`config.mk`:
```
export PLATFORM = ihp-sg13g2
export DESIGN_NAME = jtag_tap_core
export DESIGN_NICKNAME = d
export VERILOG_FILES = /design/src/rtl/jtag_tap_core.sv
export SDC_FILE = /design/constraint.sdc
export NUM_CORES = 1
export LEC_CHECK = 0
export BUFFER_PORTS_ARGS = -buffer_cell sg13g2_buf_2
export CORE_MARGIN = 25
export CORE_UTILIZATION = 40
export CTS_CLUSTER_SIZE = 8
export DETAILED_ROUTE_END_ITERATION = 8
export PLACE_DENSITY = 0.56
export SLEW_MARGIN = 30
export SYNTH_ARGS = -nofsm -noshare
export SYNTH_HDL_FRONTEND = slang
export SYNTH_SLANG_ARGS = --single-unit
export TNS_END_PERCENT = 5
```
`constraint.sdc`:
```
create_clock -name clk -period 2.04 [get_ports clk]
set_input_delay 0.204 -clock clk [delete_from_list [all_inputs] [get_ports clk]]
set_output_delay 0.204 -clock clk [all_outputs]
set_load 0.03 [all_outputs]
```
`src/rtl/jtag_tap_core.sv`:
```
// JTAG TAP core: IEEE 1149.1 TAP controller, instruction register, BYPASS/IDCODE
// data registers and a multi-channel user data-register port.
//
// state  | meaning
// -------+-----------------------------------------------
// TLR    | Test-Logic-Reset, IR forced to IDCODE
// IDLE   | Run-Test/Idle
// SELDR  | Select-DR-Scan
// CAPDR  | Capture-DR, selected DR loads its capture value
// SHDR   | Shift-DR, selected DR shifts tdi -> tdo
// EX1DR  | Exit1-DR
// PDR    | Pause-DR
// EX2DR  | Exit2-DR
// UPDR   | Update-DR
// SELIR  | Select-IR-Scan
// CAPIR  | Capture-IR, ir_shift loads 0..01
// SHIR   | Shift-IR
// EX1IR  | Exit1-IR
// PIR    | Pause-IR
// EX2IR  | Exit2-IR
// UPIR   | Update-IR, ir_q loads ir_shift on exit
module jtag_tap_core #(
   parameter int          IR_W      = 4,
   parameter logic [31:0] IDCODE    = 32'h1000_0001,
   parameter int          NUM_USER  = 2,
   parameter int          USER_BASE = 8
) (
   input  logic                clk,
   input  logic                tap_por,
   input  logic                enableIn,
   input  logic                tms,
   input  logic                tdi,
   output logic                tdo,
   output logic                tdo_oe,
   output logic [3:0]          tstate,
   output logic [IR_W-1:0]     ir_q,
   output logic                reset_n,
   output logic [NUM_USER-1:0] user_sel,
   output logic                user_capture,
   output logic                user_shift,
   output logic                user_update,
   output logic                user_tdi,
   input  logic [NUM_USER-1:0] user_tdo
);

   typedef enum logic [3:0] {
      S_TLR   = 4'd0,
      S_IDLE  = 4'd1,
      S_SELDR = 4'd2,
      S_CAPDR = 4'd3,
      S_SHDR  = 4'd4,
      S_EX1DR = 4'd5,
      S_PDR   = 4'd6,
      S_EX2DR = 4'd7,
      S_UPDR  = 4'd8,
      S_SELIR = 4'd9,
      S_CAPIR = 4'd10,
      S_SHIR  = 4'd11,
      S_EX1IR = 4'd12,
      S_PIR   = 4'd13,
      S_EX2IR = 4'd14,
      S_UPIR  = 4'd15
   } tap_state_t;

   localparam logic [IR_W-1:0] C_IR_IDCODE = {{(IR_W-1){1'b0}}, 1'b1};

   tap_state_t          r_state;
   tap_state_t          w_state_nxt;
   logic [IR_W-1:0]     r_ir_shift;
   logic [IR_W-1:0]     r_ir_q;
   logic                r_bypass;
   logic [31:0]         r_idcode_sr;
   logic                r_tdo;
   logic                r_tdo_oe;

   logic [NUM_USER-1:0] w_user_sel;
   logic                w_is_idcode;
   logic                w_is_user;
   logic                w_dr_out;

   // ---------------------------------------------------------------
   // TAP state register and next-state logic
   // ---------------------------------------------------------------
   always_ff @(posedge clk or negedge tap_por) begin
      if (!tap_por) begin
         r_state <= S_TLR;
      end else if (enableIn) begin
         r_state <= w_state_nxt;
      end
   end

   always_comb begin
      w_state_nxt = r_state;
      case (r_state)
         S_TLR:   w_state_nxt = tms ? S_TLR   : S_IDLE;
         S_IDLE:  w_state_nxt = tms ? S_SELDR : S_IDLE;
         S_SELDR: w_state_nxt = tms ? S_SELIR : S_CAPDR;
         S_CAPDR: w_state_nxt = tms ? S_EX1DR : S_SHDR;
         S_SHDR:  w_state_nxt = tms ? S_EX1DR : S_SHDR;
         S_EX1DR: w_state_nxt = tms ? S_UPDR  : S_PDR;
         S_PDR:   w_state_nxt = tms ? S_EX2DR : S_PDR;
         S_EX2DR: w_state_nxt = tms ? S_UPDR  : S_SHDR;
         S_UPDR:  w_state_nxt = tms ? S_SELDR : S_IDLE;
         S_SELIR: w_state_nxt = tms ? S_TLR   : S_CAPIR;
         S_CAPIR: w_state_nxt = tms ? S_EX1IR : S_SHIR;
         S_SHIR:  w_state_nxt = tms ? S_EX1IR : S_SHIR;
         S_EX1IR: w_state_nxt = tms ? S_UPIR  : S_PIR;
         S_PIR:   w_state_nxt = tms ? S_EX2IR : S_PIR;
         S_EX2IR: w_state_nxt = tms ? S_UPIR  : S_SHIR;
         S_UPIR:  w_state_nxt = tms ? S_SELDR : S_IDLE;
         default: w_state_nxt = S_TLR;
      endcase
   end

   // ---------------------------------------------------------------
   // Instruction register: capture/shift in ir_shift, commit on UpIR exit
   // ---------------------------------------------------------------
   always_ff @(posedge clk or negedge tap_por) begin
      if (!tap_por) begin
         r_ir_shift <= '0;
         r_ir_q     <= C_IR_IDCODE;
      end else if (enableIn) begin
         case (r_state)
            S_TLR:   r_ir_q     <= C_IR_IDCODE;
            S_CAPIR: r_ir_shift <= C_IR_IDCODE;
            S_SHIR:  r_ir_shift <= {tdi, r_ir_shift[IR_W-1:1]};
            S_UPIR:  r_ir_q     <= r_ir_shift;
            default: ;
         endcase
      end
   end

   // ---------------------------------------------------------------
   // Instruction decode; anything not IDCODE or a user opcode is BYPASS
   // ---------------------------------------------------------------
   for (genvar g = 0; g < NUM_USER; g++) begin : g_user_dec
      localparam int unsigned      C_OP_I = USER_BASE + g;
      localparam logic [IR_W-1:0]  C_OP   = C_OP_I[IR_W-1:0];
      assign w_user_sel[g] = (r_ir_q == C_OP);
   end

   assign w_is_idcode = (r_ir_q == C_IR_IDCODE);
   assign w_is_user   = |w_user_sel;

   // ---------------------------------------------------------------
   // Internal data registers; user chains keep their own shift state
   // ---------------------------------------------------------------
   always_ff @(posedge clk or negedge tap_por) begin
      if (!tap_por) begin
         r_bypass    <= 1'b0;
         r_idcode_sr <= IDCODE;
      end else if (enableIn) begin
         if (w_is_idcode) begin
            if (r_state == S_CAPDR) begin
               r_idcode_sr <= IDCODE;
            end else if (r_state == S_SHDR) begin
               r_idcode_sr <= {tdi, r_idcode_sr[31:1]};
            end
         end else if (!w_is_user) begin
            if (r_state == S_CAPDR) begin
               r_bypass <= 1'b0;
            end else if (r_state == S_SHDR) begin
               r_bypass <= tdi;
            end
         end
      end
   end

   always_comb begin
      w_dr_out = r_bypass;
      if (w_is_idcode) begin
         w_dr_out = r_idcode_sr[0];
      end else if (w_is_user) begin
         w_dr_out = |(w_user_sel & user_tdo);
      end
   end

   // ---------------------------------------------------------------
   // TDO launches on the falling edge so it is stable at the next rising edge
   // ---------------------------------------------------------------
   always_ff @(negedge clk or negedge tap_por) begin
      if (!tap_por) begin
         r_tdo    <= 1'b0;
         r_tdo_oe <= 1'b0;
      end else if (enableIn) begin
         case (r_state)
            S_SHIR: begin
               r_tdo    <= r_ir_shift[0];
               r_tdo_oe <= 1'b1;
            end
            S_SHDR: begin
               r_tdo    <= w_dr_out;
               r_tdo_oe <= 1'b1;
            end
            default: begin
               r_tdo    <= 1'b0;
               r_tdo_oe <= 1'b0;
            end
         endcase
      end
   end

   // ---------------------------------------------------------------
   // Outputs
   // ---------------------------------------------------------------
   assign tdo          = r_tdo;
   assign tdo_oe       = r_tdo_oe;
   assign tstate       = r_state;
   assign ir_q         = r_ir_q;
   assign reset_n      = (r_state != S_TLR);
   assign user_sel     = w_user_sel;
   assign user_capture = (r_state == S_CAPDR) && w_is_user;
   assign user_shift   = (r_state == S_SHDR)  && w_is_user;
   assign user_update  = (r_state == S_UPDR)  && w_is_user;
   assign user_tdi     = tdi;

endmodule
```
## Yosys cells after proc, flatten, opt, wreduce, memory -nomap -nowiden

Index checks and enable logic that the tools add are counted.

| operators by class | value |
|---|---|
| equal/unequal tests | 18 |
| mux-type cells | 23 |
| bitwise gates (word level) | 3 |
| reduce and logical (&&, ||, !) cells | 18 |

Operators by type and width:

| cell | number |
|---|---|
| $mux W32 | 2 |
| $pmux W4 S12 | 1 |
| $eq A4 B4 Y1 const B | 10 |
| $eq A4 B3 Y1 const B | 4 |
| $mux W4 | 4 |
| $pmux W4 S2 | 2 |
| $reduce_or A2 Y1 | 5 |
| $eq A4 B1 Y1 const B | 2 |
| $eq A4 B2 Y1 const B | 2 |
| $mux W1 | 8 |
| $mux W2 | 3 |
| $mux W3 | 2 |
| $reduce_bool A2 Y1 | 3 |
| $logic_not A4 Y1 | 1 |
| $reduce_and A2 Y1 | 2 |
| $reduce_and A4 Y1 | 1 |
| $reduce_bool A4 Y1 | 1 |
| $logic_and A1 B1 Y1 | 3 |
| $reduce_and A3 Y1 | 1 |
| $reduce_or A3 Y1 | 1 |
| $and A2 B2 Y2 | 1 |
| $not A1 Y1 | 2 |
| $pmux W1 S2 | 1 |

| storage, ports and cells | value |
|---|---|
| register bits after elaboration | 47 |
| input bits | 7 |
| output and inout port bits | 17 |
| logic and storage cells | 69 |

## Logic depth before layout (Yosys ltp)

Gate-level depths: netlist of run 1.

| logic depth | value |
|---|---|
| depth in word-level cells | 6 |
| gate-level depth with buffers | 7 |
| gate-level depth less buffers | 4 |

==> out/results.tsv, run 1 <==
metric	value	unit
start_util	0.415	
cts_tree	built	
final_common_cell	dfrbpq_1	
powerDensity	618	mW/mm^2
ys_seq_area_frac	0.519	
crit_type	flop to flop	
gp_congestion	0.477	
cp.arrival	1000	ps
cp_slowest_cell	dfrbpq_1	
p_switching	806	uW
core	0.0107	mm^2
routed_wl	7.14	mm
peakVddDrop	6.54	mV
pwr-share-seq	0.570	
grt.overflow.total	0	
status	complete, no violations	
cpPeakStageDelay	250	ps
setup_viol	0	
tightest_slew	255	ps
syn_inst	238	
end_kind	flop	
drive_gt1_frac	0.116	
yosysWarnings	1	
avgViaCountPerCell	5.95	
clock-sinks	47	
cp_cell_sequence	buf_1 > nor2_1 > nand3b_1 > a21oi_1 > a21o_1	
skew	7.77	ps
cap_viol_max_count	0	
synth_comb_area_leader	simple AND/OR/NAND/NOR gates	
track_usage	0.0443	
sw_frac_of_total	0.277	
die_area	0.0241	mm^2
netlist_area	0.00444	mm^2
num_rows	27	
synth.avg_cell_area	18.6	um^2
synth_top_area_frac	0.519	
reg2reg_from	tstate[1]$_DFFE_PN0P_	
vias	1697	
synth_compound_area_frac	0.0781	
yosys.area_share.simple	0.170	
grt_pass1_vias	1935	
slew_violations	0	
cp_max_fo	8	
syn_nets	245	
cts_resized	0	
cts_buffer_depth	2	
area_growth	6.18	%
diodes	0	
final_core_util	0.441	
worstHoldStart	tdi	
r2r_end	tdo_oe$_DFFE_NN0P_	
clock_latency	230	ps
synthMuxAreaShare	0.139	
htree_levels	3	
p_int	2.10	mW
worstHoldEndpoint	r_ir_shift[3]$_DFFE_PN0P_	
setup_tns	0	ps
synth_largest_area_cell	dfrbpq_1	
grt_max_degree	9	
final_cell_mix	47 x dfrbpq_1, 36 x and2_1, 34 x mux2_1, 30 x buf_1, 24 x buf_2	
finalPower	2.91	mW
clk_pin_slew	50	ps
firstDrtPassIters	4	
drv_fanout	0	
worstSetupStartpointType	flop	
port_buffers	23	
yosys_register_bits	47	
regToRegSetupSlack	130	ps
cts-root-buf	buf_4	
post_cts.repair.setup_buffers	0	
antenna_found_initial	0	
ios	24	
die_h	155	um
whs	161	ps
drc	0	
power_frac_comb	0.299	
whs_path_depth	3	
p_leak	394	nW
relSlewSlack	0.898	
synthFlopType	dfrbpq_1	
ant_nets	0	
drtIter0Drc	151	
rsz0062_at_grt	false	
grt_pass1_wl	12.0	mm
nets	291	
cts_buffers	9	
hpwl	5.36	mm
synth-xor-area-share	0.00327	
reg2reg_depth	5	
die_w	155	um
cts_hold_buffers	0	
synth_cell_types	27	
hold_class	input pin to flop	
finalHoldViolCount	0	
cp.required	1130	ps
synthTopCellsByArea	dfrbpq_1 52%, mux2_1 14%, and2_1 7.4%	
taps	0	
clkPwrFrac	0.132	
avgRoutedWirePerCell	25.0	um
per-layer routing:
metal	track usage	wire, um
Metal4	0	50
Metal3	0.0737	3310
Metal2	0.107	3780
Metal5	0	0
registers in the layout (all words and copies together) (netlist names):
| signal | cells |
|---|---|
| r_idcode_sr | 32 |
| r_ir_shift | 4 |
| tdo | 1 |
| tstate | 4 |
| ir_q | 4 |
| tdo_oe | 1 |
| r_bypass | 1 |
per-stage QoR:
stage	std cells	worst slack (ps)	area, um^2
2_1_floorplan	238	18.2	4440
3_3_place_gp	272	171	4550
3_5_place_dp	272	161	4550
4_1_cts	285	134	4710
5_1_grt	285	15.8	4710
6_report	285	127	4710
Yosys cell counts (2+ instances only):
library cell  count
nor2b_1           3
nand2_1           9
mux2_1           34
nor3_1            3
and2_1           36
nor4_1            5
nand3_1           9
a22oi_1           7
buf_1            10
dfrbpq_1         47
nand2b_1          2
inv_1            18
buf_16            3
a21o_1            3
a21oi_1           8
nor2_1           13
buf_8             3
o21ai_1          16
how the worst max path moves through the flow:
stage                          start                 end  slack (ps)  depth (start not counted)
2_1_floorplan  tstate[2]$_DFFE_PN0P_     tdo$_DFFE_NN0P_          20                          5
3_3_place_gp   tstate[1]$_DFFE_PN0P_     tdo$_DFFE_NN0P_         170                          4
3_5_place_dp   tstate[1]$_DFFE_PN0P_  tdo_oe$_DFFE_NN0P_         160                          5
4_1_cts        tstate[1]$_DFFE_PN0P_  tdo_oe$_DFFE_NN0P_         130                          5
5_1_grt        tstate[1]$_DFFE_PN0P_     tdo$_DFFE_NN0P_          20                          4
6_report       tstate[1]$_DFFE_PN0P_  tdo_oe$_DFFE_NN0P_         130                          5
logic make-up after synthesis:
kind of cell / count (synthesis)
buf+inv: 36
compound gates: 35
flops: 47
xor+xnor: 1
mux: 34
simple gates: 85
power groups by stage:
stage | clock [mW] | combinational [mW] | sequential (mW)
floorplan | 0.00582 | 0.682 | 1.71
global placement | 0.00582 | 0.877 | 1.67
detailed placement | 0.00582 | 0.870 | 1.68
CTS | 0.398 | 0.877 | 1.66
global route | 0.437 | 0.975 | 1.68
finish | 0.383 | 0.869 | 1.66
critical path, delay by kind of cell (launching register included):
kind	cells	cell delay, ps
AOI/OAI and AO/OA	2	170
DFF	1	250
buffers and inverters	1	140
and+or+nand+nor	2	220
cell type report:
| cell class | instances | area (um^2) |
|---|---|---|
| fill | 652 | 5970 |
| clock buffer | 11 | 145 |
| inverter | 17 | 92.5 |
| clock inverter | 3 | 16.3 |
| sequential | 47 | 2300 |
| timing repair buffer | 52 | 421 |
| multi-input combinational | 155 | 1730 |
Note: power is estimated with default switching activity, not from simulation.
==> run 2, diff against run 1 <==
--- a/config.mk
+++ b/config.mk
@@ -11,8 +11,8 @@
 export CTS_CLUSTER_SIZE = 8
 export DETAILED_ROUTE_END_ITERATION = 8
 export PLACE_DENSITY = 0.56
+export REMOVE_ABC_BUFFERS = 1
 export SLEW_MARGIN = 30
 export SYNTH_ARGS = -nofsm -noshare
 export SYNTH_HDL_FRONTEND = slang
 export SYNTH_SLANG_ARGS = --single-unit
-export TNS_END_PERCENT = 5
==> constraint.sdc (replaced) <==
create_clock -name clk -period 1.9 [get_ports clk]
set_input_delay 0.19 -clock clk [delete_from_list [all_inputs] [get_ports clk]]
set_output_delay 0.19 -clock clk [all_outputs]
set_load 0.03 [all_outputs]
==> run 2 against run 1 <==
- sequential share of layout area fell by 0.52 points
- clock skew about the same
- worst hold slack got worse by 21 ps
- global-route usage shrank 0.23 points
- register-to-register slack got worse by 50 ps
- via count down 1.1%
==> out/results.tsv, run 2 (synthesis gave the netlist of run 1 again) <==
metric	value	unit	change
status	complete, no violations		unchanged
powerDensity	662	mW/mm^2	was 618 mW/mm^2
slew_violations	0		unchanged
cp_slowest_cell	dfrbpq_1		unchanged
relSlewSlack	0.905		was 0.898
whs_path_depth	3		unchanged
ant_nets	0		unchanged
r2r_end	tdo$_DFFE_NN0P_		was tdo_oe$_DFFE_NN0P_
cp.required	1060	ps	was 1130 ps
routed-wl-metal3	3.12	mm	was 3.31 mm
port_buffers	23		unchanged
cts_hold_buffers	0		unchanged
drtIter0Drc	90		was 151
start_util	0.415		unchanged
final_common_cell	dfrbpq_1		unchanged
end_kind	flop		unchanged
cts_resized	0		unchanged
avgRoutedWirePerCell	24.3	um	was 25.0 um
largest_reg_flops	32		unchanged
p_leak	385	nW	was 394 nW
reg2reg_depth	4		was 5
largest_register	r_idcode_sr		unchanged
hpwl	5.40	mm	was 5.36 mm
cp_top_family	simple AND/OR/NAND/NOR gates		was flip-flops
drv_fanout	0		unchanged
drive_gt1_frac	0.132		was 0.116
firstDrtPassIters	4		unchanged
rsz0062_at_grt	false		unchanged
finalPower	3.15	mW	was 2.91 mW
num_rows	27		unchanged
die_area	0.0241	mm^2	unchanged
track_usage	0.0421		was 0.0443
dr_wl_metal4	48	um	was 50 um
cts_buffers	9		unchanged
cts-root-buf	buf_4		unchanged
peakVddDrop	5.43	mV	was 6.54 mV
routed_wl	6.99	mm	was 7.14 mm
cp_max_fo	7		was 8
clock-sinks	47		unchanged
cp.arrival	980	ps	was 1000 ps
grt.overflow.total	0		unchanged
die_h	155	um	unchanged
hold_class	input pin to flop		unchanged
worstHoldStart	tdi		unchanged
grt_pass1_wl	11.1	mm	was 12.0 mm
die_w	155	um	unchanged
htree_levels	3		unchanged
gp_congestion	0.467		was 0.477
clock_latency	230	ps	about the same
diodes	0		unchanged
worstHoldEndpoint	r_ir_shift[3]$_DFFE_PN0P_		unchanged
cp_num_buf_inv	0		was 1
finalHoldViolCount	0		unchanged
reg2reg_from	tstate[1]$_DFFE_PN0P_		unchanged
cp_cell_sequence	nor3_2 > nand3_1 > nor4_1 > a21o_1		was buf_1 > nor2_1 > nand3b_1 > a21oi_1 > a21o_1
cts_tree	built		unchanged
post_cts.repair.setup_buffers	0		unchanged
ios	24		unchanged
wl_metal2	3.81	mm	was 3.78 mm
cap_viol_max_count	0		unchanged
cpPeakStageDelay	240	ps	was 250 ps
area_growth	7.32	%	was 6.18%
multiInputGateArea	0.00175	mm^2	was 0.00173 mm^2
regToRegSetupSlack	80	ps	was 130 ps
grt_pass1_vias	1807		was 1935
finalNonFillerCells	287		was 285
skew	7.41	ps	was 7.77 ps
worstSetupStartpointType	flop		unchanged
core	0.0107	mm^2	unchanged
final_cell_mix	47 x dfrbpq_1, 35 x and2_1, 34 x mux2_1, 30 x buf_1, 24 x buf_2		was 47 x dfrbpq_1, 36 x and2_1, 34 x mux2_1, 30 x buf_1, 24 x buf_2
drc	0		unchanged
tightest_slew	238	ps	was 255 ps
setup_viol	0		unchanged
nets	294		was 291
grt_max_degree	9		unchanged
n_fill_cell	667		was 652
cts_buffer_depth	2		unchanged
clk_pin_slew	50	ps	about the same
place_inst	275		was 272
topRoutingLayerUsed	Metal4		unchanged
ff_latch_area	0.00230	mm^2	unchanged
avgViaCountPerCell	5.85		was 5.95
antenna_found_initial	0		unchanged
taps	0		unchanged
vias	1678		was 1697
crit_type	flop to flop		unchanged
run 2: stage by stage:
step	utilization	setup WS, ps	TNS, ps	hold slack, ps	cell area [um^2]
floorplan	-	-29.2	-29.2	269	4130
global placement	0.431	128	0	301	4600
detailed placement	0.431	66.0	0	307	4600
CTS	0.445	34.4	0	133	4750
global route	0.446	3.46	0	125	4760
finish	0.446	79.7	0	141	4760
run 2: per-layer routing:
layer	global-route usage	vias up
Metal1	-	940
Metal2	0.104	723
Metal3	0.0681	15
Metal4	0	0
Metal5	0	-
run 2: layout make-up:
| class | count | area share |
|---|---|---|
| Sequential cell | 47 | 0.484 |
| Multi-Input combinational cell | 155 | 0.367 |
| Timing Repair Buffer | 55 | 0.0979 |
| Clock buffer | 10 | 0.0290 |
| Inverter | 17 | 0.0194 |
| Clock inverter | 3 | 0.00343 |
run 2: worst max-delay path by stage:
stage                                     start         endpoint  slack [ps]  cells after the start
after floorplan           tstate[3]$_DFFE_PN0P_  tdo$_DFFE_NN0P_         -30                      4
after global placement      ir_q[3]$_DFFE_PN0P_  tdo$_DFFE_NN0P_         130                      4
after detailed placement  tstate[1]$_DFFE_PN0P_  tdo$_DFFE_NN0P_          70                      4
after CTS                 tstate[1]$_DFFE_PN0P_  tdo$_DFFE_NN0P_          30                      4
after global routing      tstate[1]$_DFFE_PN0P_  tdo$_DFFE_NN0P_           3                      4
final                     tstate[1]$_DFFE_PN0P_  tdo$_DFFE_NN0P_          80                      4
run 2: where the power goes:
group / total (mW) / internal [mW] / switching (mW)
Combinational: 0.984 / 0.433 / 0.550
Sequential: 1.77 / 1.66 / 0.111
Clock: 0.398 / 0.185 / 0.213
run 2: tightest hold or removal path, delay by kind of cell:
| kind | cells | cell delay (ps) |
|---|---|---|
| AOI/OAI and AO/OA | 1 | 40 |
| and+or+nand+nor | 1 | 40 |
| buffers and inverters | 1 | 70 |
==> run 3, diff against run 2 <==
--- a/config.mk
+++ b/config.mk
@@ -6,12 +6,12 @@
 export NUM_CORES = 1
 export LEC_CHECK = 0
 export BUFFER_PORTS_ARGS = -buffer_cell sg13g2_buf_2
-export CORE_MARGIN = 25
 export CORE_UTILIZATION = 40
 export CTS_CLUSTER_SIZE = 8
 export DETAILED_ROUTE_END_ITERATION = 8
-export PLACE_DENSITY = 0.56
+export PLACE_DENSITY = 0.58
 export REMOVE_ABC_BUFFERS = 1
+export SETUP_SLACK_MARGIN = 0.1
 export SLEW_MARGIN = 30
 export SYNTH_ARGS = -nofsm -noshare
 export SYNTH_HDL_FRONTEND = slang
==> constraint.sdc (replaced) <==
create_clock -name clk -period 1.51 [get_ports clk]
set_input_delay 0.151 -clock clk [delete_from_list [all_inputs] [get_ports clk]]
set_output_delay 0.151 -clock clk [all_outputs]
set_load 0.03 [all_outputs]
==> run 3 against run 2 <==
- the flow now finishes with violations (negative setup slack)
- die area down 18%
- clock skew up 2.4 ps
- global-route usage up 1.0 points
- final area up 7.3%
- clock power up 30%
- sequential share of layout area down 3.0 points
- critical path type unchanged
- highest routed layer unchanged
==> out/results.tsv, run 3 (synthesis gave the netlist of run 1 again) <==
metric	value	unit	change
status	complete, but fails checks		was complete, no violations
failed_checks	negative setup slack		
firstDrtPassIters	4		unchanged
die_area	0.0197	mm^2	was 0.0241 mm^2
cp.arrival	890	ps	was 980 ps
wl_metal2	3.83	mm	was 3.81 mm
final_common_cell	buf_1		was dfrbpq_1
gp_congestion	0.540		was 0.467
grt_pass1_wl	11.5	mm	was 11.1 mm
slew_violations	0		unchanged
die_w	140	um	was 155 um
final_cell_mix	41 x buf_1, 40 x dfrbpq_1, 35 x and2_1, 34 x mux2_1, 26 x buf_2		was 47 x dfrbpq_1, 35 x and2_1, 34 x mux2_1, 30 x buf_1, 24 x buf_2
cts_buffers	9		unchanged
cap_viol_max_count	0		unchanged
clk_pin_slew	40	ps	was 50 ps
cts_hold_buffers	0		unchanged
reg2reg_depth	4		unchanged
clock_latency	230	ps	about the same
hpwl	5.21	mm	was 5.40 mm
tightest_slew	233	ps	was 238 ps
port_buffers	23		unchanged
worstHoldStart	tdi		unchanged
routed-wl-metal3	3.19	mm	was 3.12 mm
end_kind	flop		unchanged
drive_gt1_frac	0.204		was 0.132
grt_pass1_vias	1886		was 1807
place_area	0.00473	mm^2	was 0.00460 mm^2
largest_reg_flops	32		unchanged
relSlewSlack	0.907		was 0.905
drc	0		unchanged
final_core_util	0.478		was 0.446
whs_path_depth	3		unchanged
finalPower	4.26	mW	was 3.15 mW
reg2reg_from	ir_q[2]$_DFFE_PN0P_		was tstate[1]$_DFFE_PN0P_
largest_register	r_idcode_sr		unchanged
antenna_found_initial	0		unchanged
setup_viol	1		was 0
die_h	140	um	was 155 um
taps	0		unchanged
track_usage	0.0524		was 0.0421
cts_tree	built		unchanged
grt.overflow.total	0		unchanged
cts_buffer_depth	2		unchanged
num_rows	27		unchanged
worstSetupStartpointType	flop		unchanged
worstHoldEndpoint	r_ir_shift[3]$_DFFE_PN0P_		unchanged
start_util	0.415		unchanged
routed_wl	7.07	mm	was 6.99 mm
cts-root-buf	buf_4		unchanged
ant_nets	0		unchanged
r2r_end	tdo$_DFFE_NN0P_		unchanged
dr_wl_metal4	49	um	was 48 um
rsz0062_at_grt	true		was false
layout_setup_ws	-18.0	ps	was 79.7 ps
finalHoldViolCount	0		unchanged
hold_class	input pin to flop		unchanged
stdcell_area	0.00511	mm^2	was 0.00476 mm^2
core	0.0107	mm^2	unchanged
drv_fanout	0		unchanged
regToRegSetupSlack	-20	ps	was 80 ps
p_leak	375	nW	was 385 nW
skew	9.81	ps	was 7.41 ps
vias	1786		was 1678
cp_max_fo	4		was 7
crit_type	flop to flop		unchanged
avgViaCountPerCell	5.78		was 5.85
avgRoutedWirePerCell	22.9	um	was 24.3 um
peakVddDrop	5.75	mV	was 5.43 mV
grt_max_degree	9		unchanged
drtIter0Drc	77		was 90
setup_tns	-18.0	ps	was 0 ps
ios	24		unchanged
cp.required	870	ps	was 1060 ps
place_ws	-47.9	ps	was 66.0 ps
clock-sinks	47		unchanged
powerDensity	834	mW/mm^2	was 662 mW/mm^2
htree_levels	3		unchanged
nets	315		was 294
area_growth	15.2	%	was 7.32%
diodes	0		unchanged
## run 3: cell types whose count changed in the layout (fill, tap and decap cells not counted), moves of 2 or more
| cell | previous run | this run |
|---|---|---|
| buf_1 | 30 | 41 |
| buf_2 | 24 | 26 |
| buf_4 | 10 | 12 |
| buf_8 | 1 | 8 |
| dfrbpq_1 | 47 | 40 |
| dfrbpq_2 | 0 | 7 |
| nor4_1 | 5 | 2 |
| nor4_2 | 0 | 3 |
## run 3: layout make-up
cell class | instances | area, um^2
Fill cell | 636 | 5570
Inverter | 17 | 92.5
Clock buffer | 11 | 145
Multi-Input combinational cell | 155 | 1790
Sequential cell | 47 | 2320
Timing Repair Buffer | 76 | 751
Clock inverter | 3 | 16.3
## run 3: critical path: stages (launching register included)
cell and delay [ps]:
dfrbpq_2 200, or2_1 130, o21ai_1 100, nand3_1 90, a21o_1 130
## run 3: worst max-delay path by stage
stage          slack (ps)              end  cells past startpoint                   from
2_1_floorplan        -220  tdo$_DFFE_NN0P_                      4  tstate[3]$_DFFE_PN0P_
3_3_place_gp          -30  tdo$_DFFE_NN0P_                      4  tstate[1]$_DFFE_PN0P_
3_5_place_dp          -50  tdo$_DFFE_NN0P_                      4    ir_q[2]$_DFFE_PN0P_
4_1_cts                -2  tdo$_DFFE_NN0P_                      4    ir_q[2]$_DFFE_PN0P_
5_1_grt              -100  tdo$_DFFE_NN0P_                      4  tstate[3]$_DFFE_PN0P_
6_report              -20  tdo$_DFFE_NN0P_                      4    ir_q[2]$_DFFE_PN0P_
## run 3: stage by stage
step,hold WS (ps),instances
after floorplan,230,220
after detailed placement,306,287
after global placement,302,287
final,118,309
after global routing,130,309
after CTS,113,304
## run 3: power by group
part	switching (mW)	total, mW	internal, mW
Clock	0.277	0.517	0.240
Combinational	0.756	1.51	0.755
Sequential	0.132	2.23	2.10
Total	1.16	4.26	3.10
## run 3: what timing repair did
item,4_1_cts,5_1_grt
endpoints found under the setup margin,19,38
pin swaps,6,2
setup buffers,4,5
resized for setup,21,11
## run 3: per-layer routing
metal,share of wire,track usage,vias to the layer above
Metal1,-,-,985
Metal5,0,0,-
Metal4,0.0069,0,0
Metal3,0.45,0.0865,13
Metal2,0.54,0.128,788
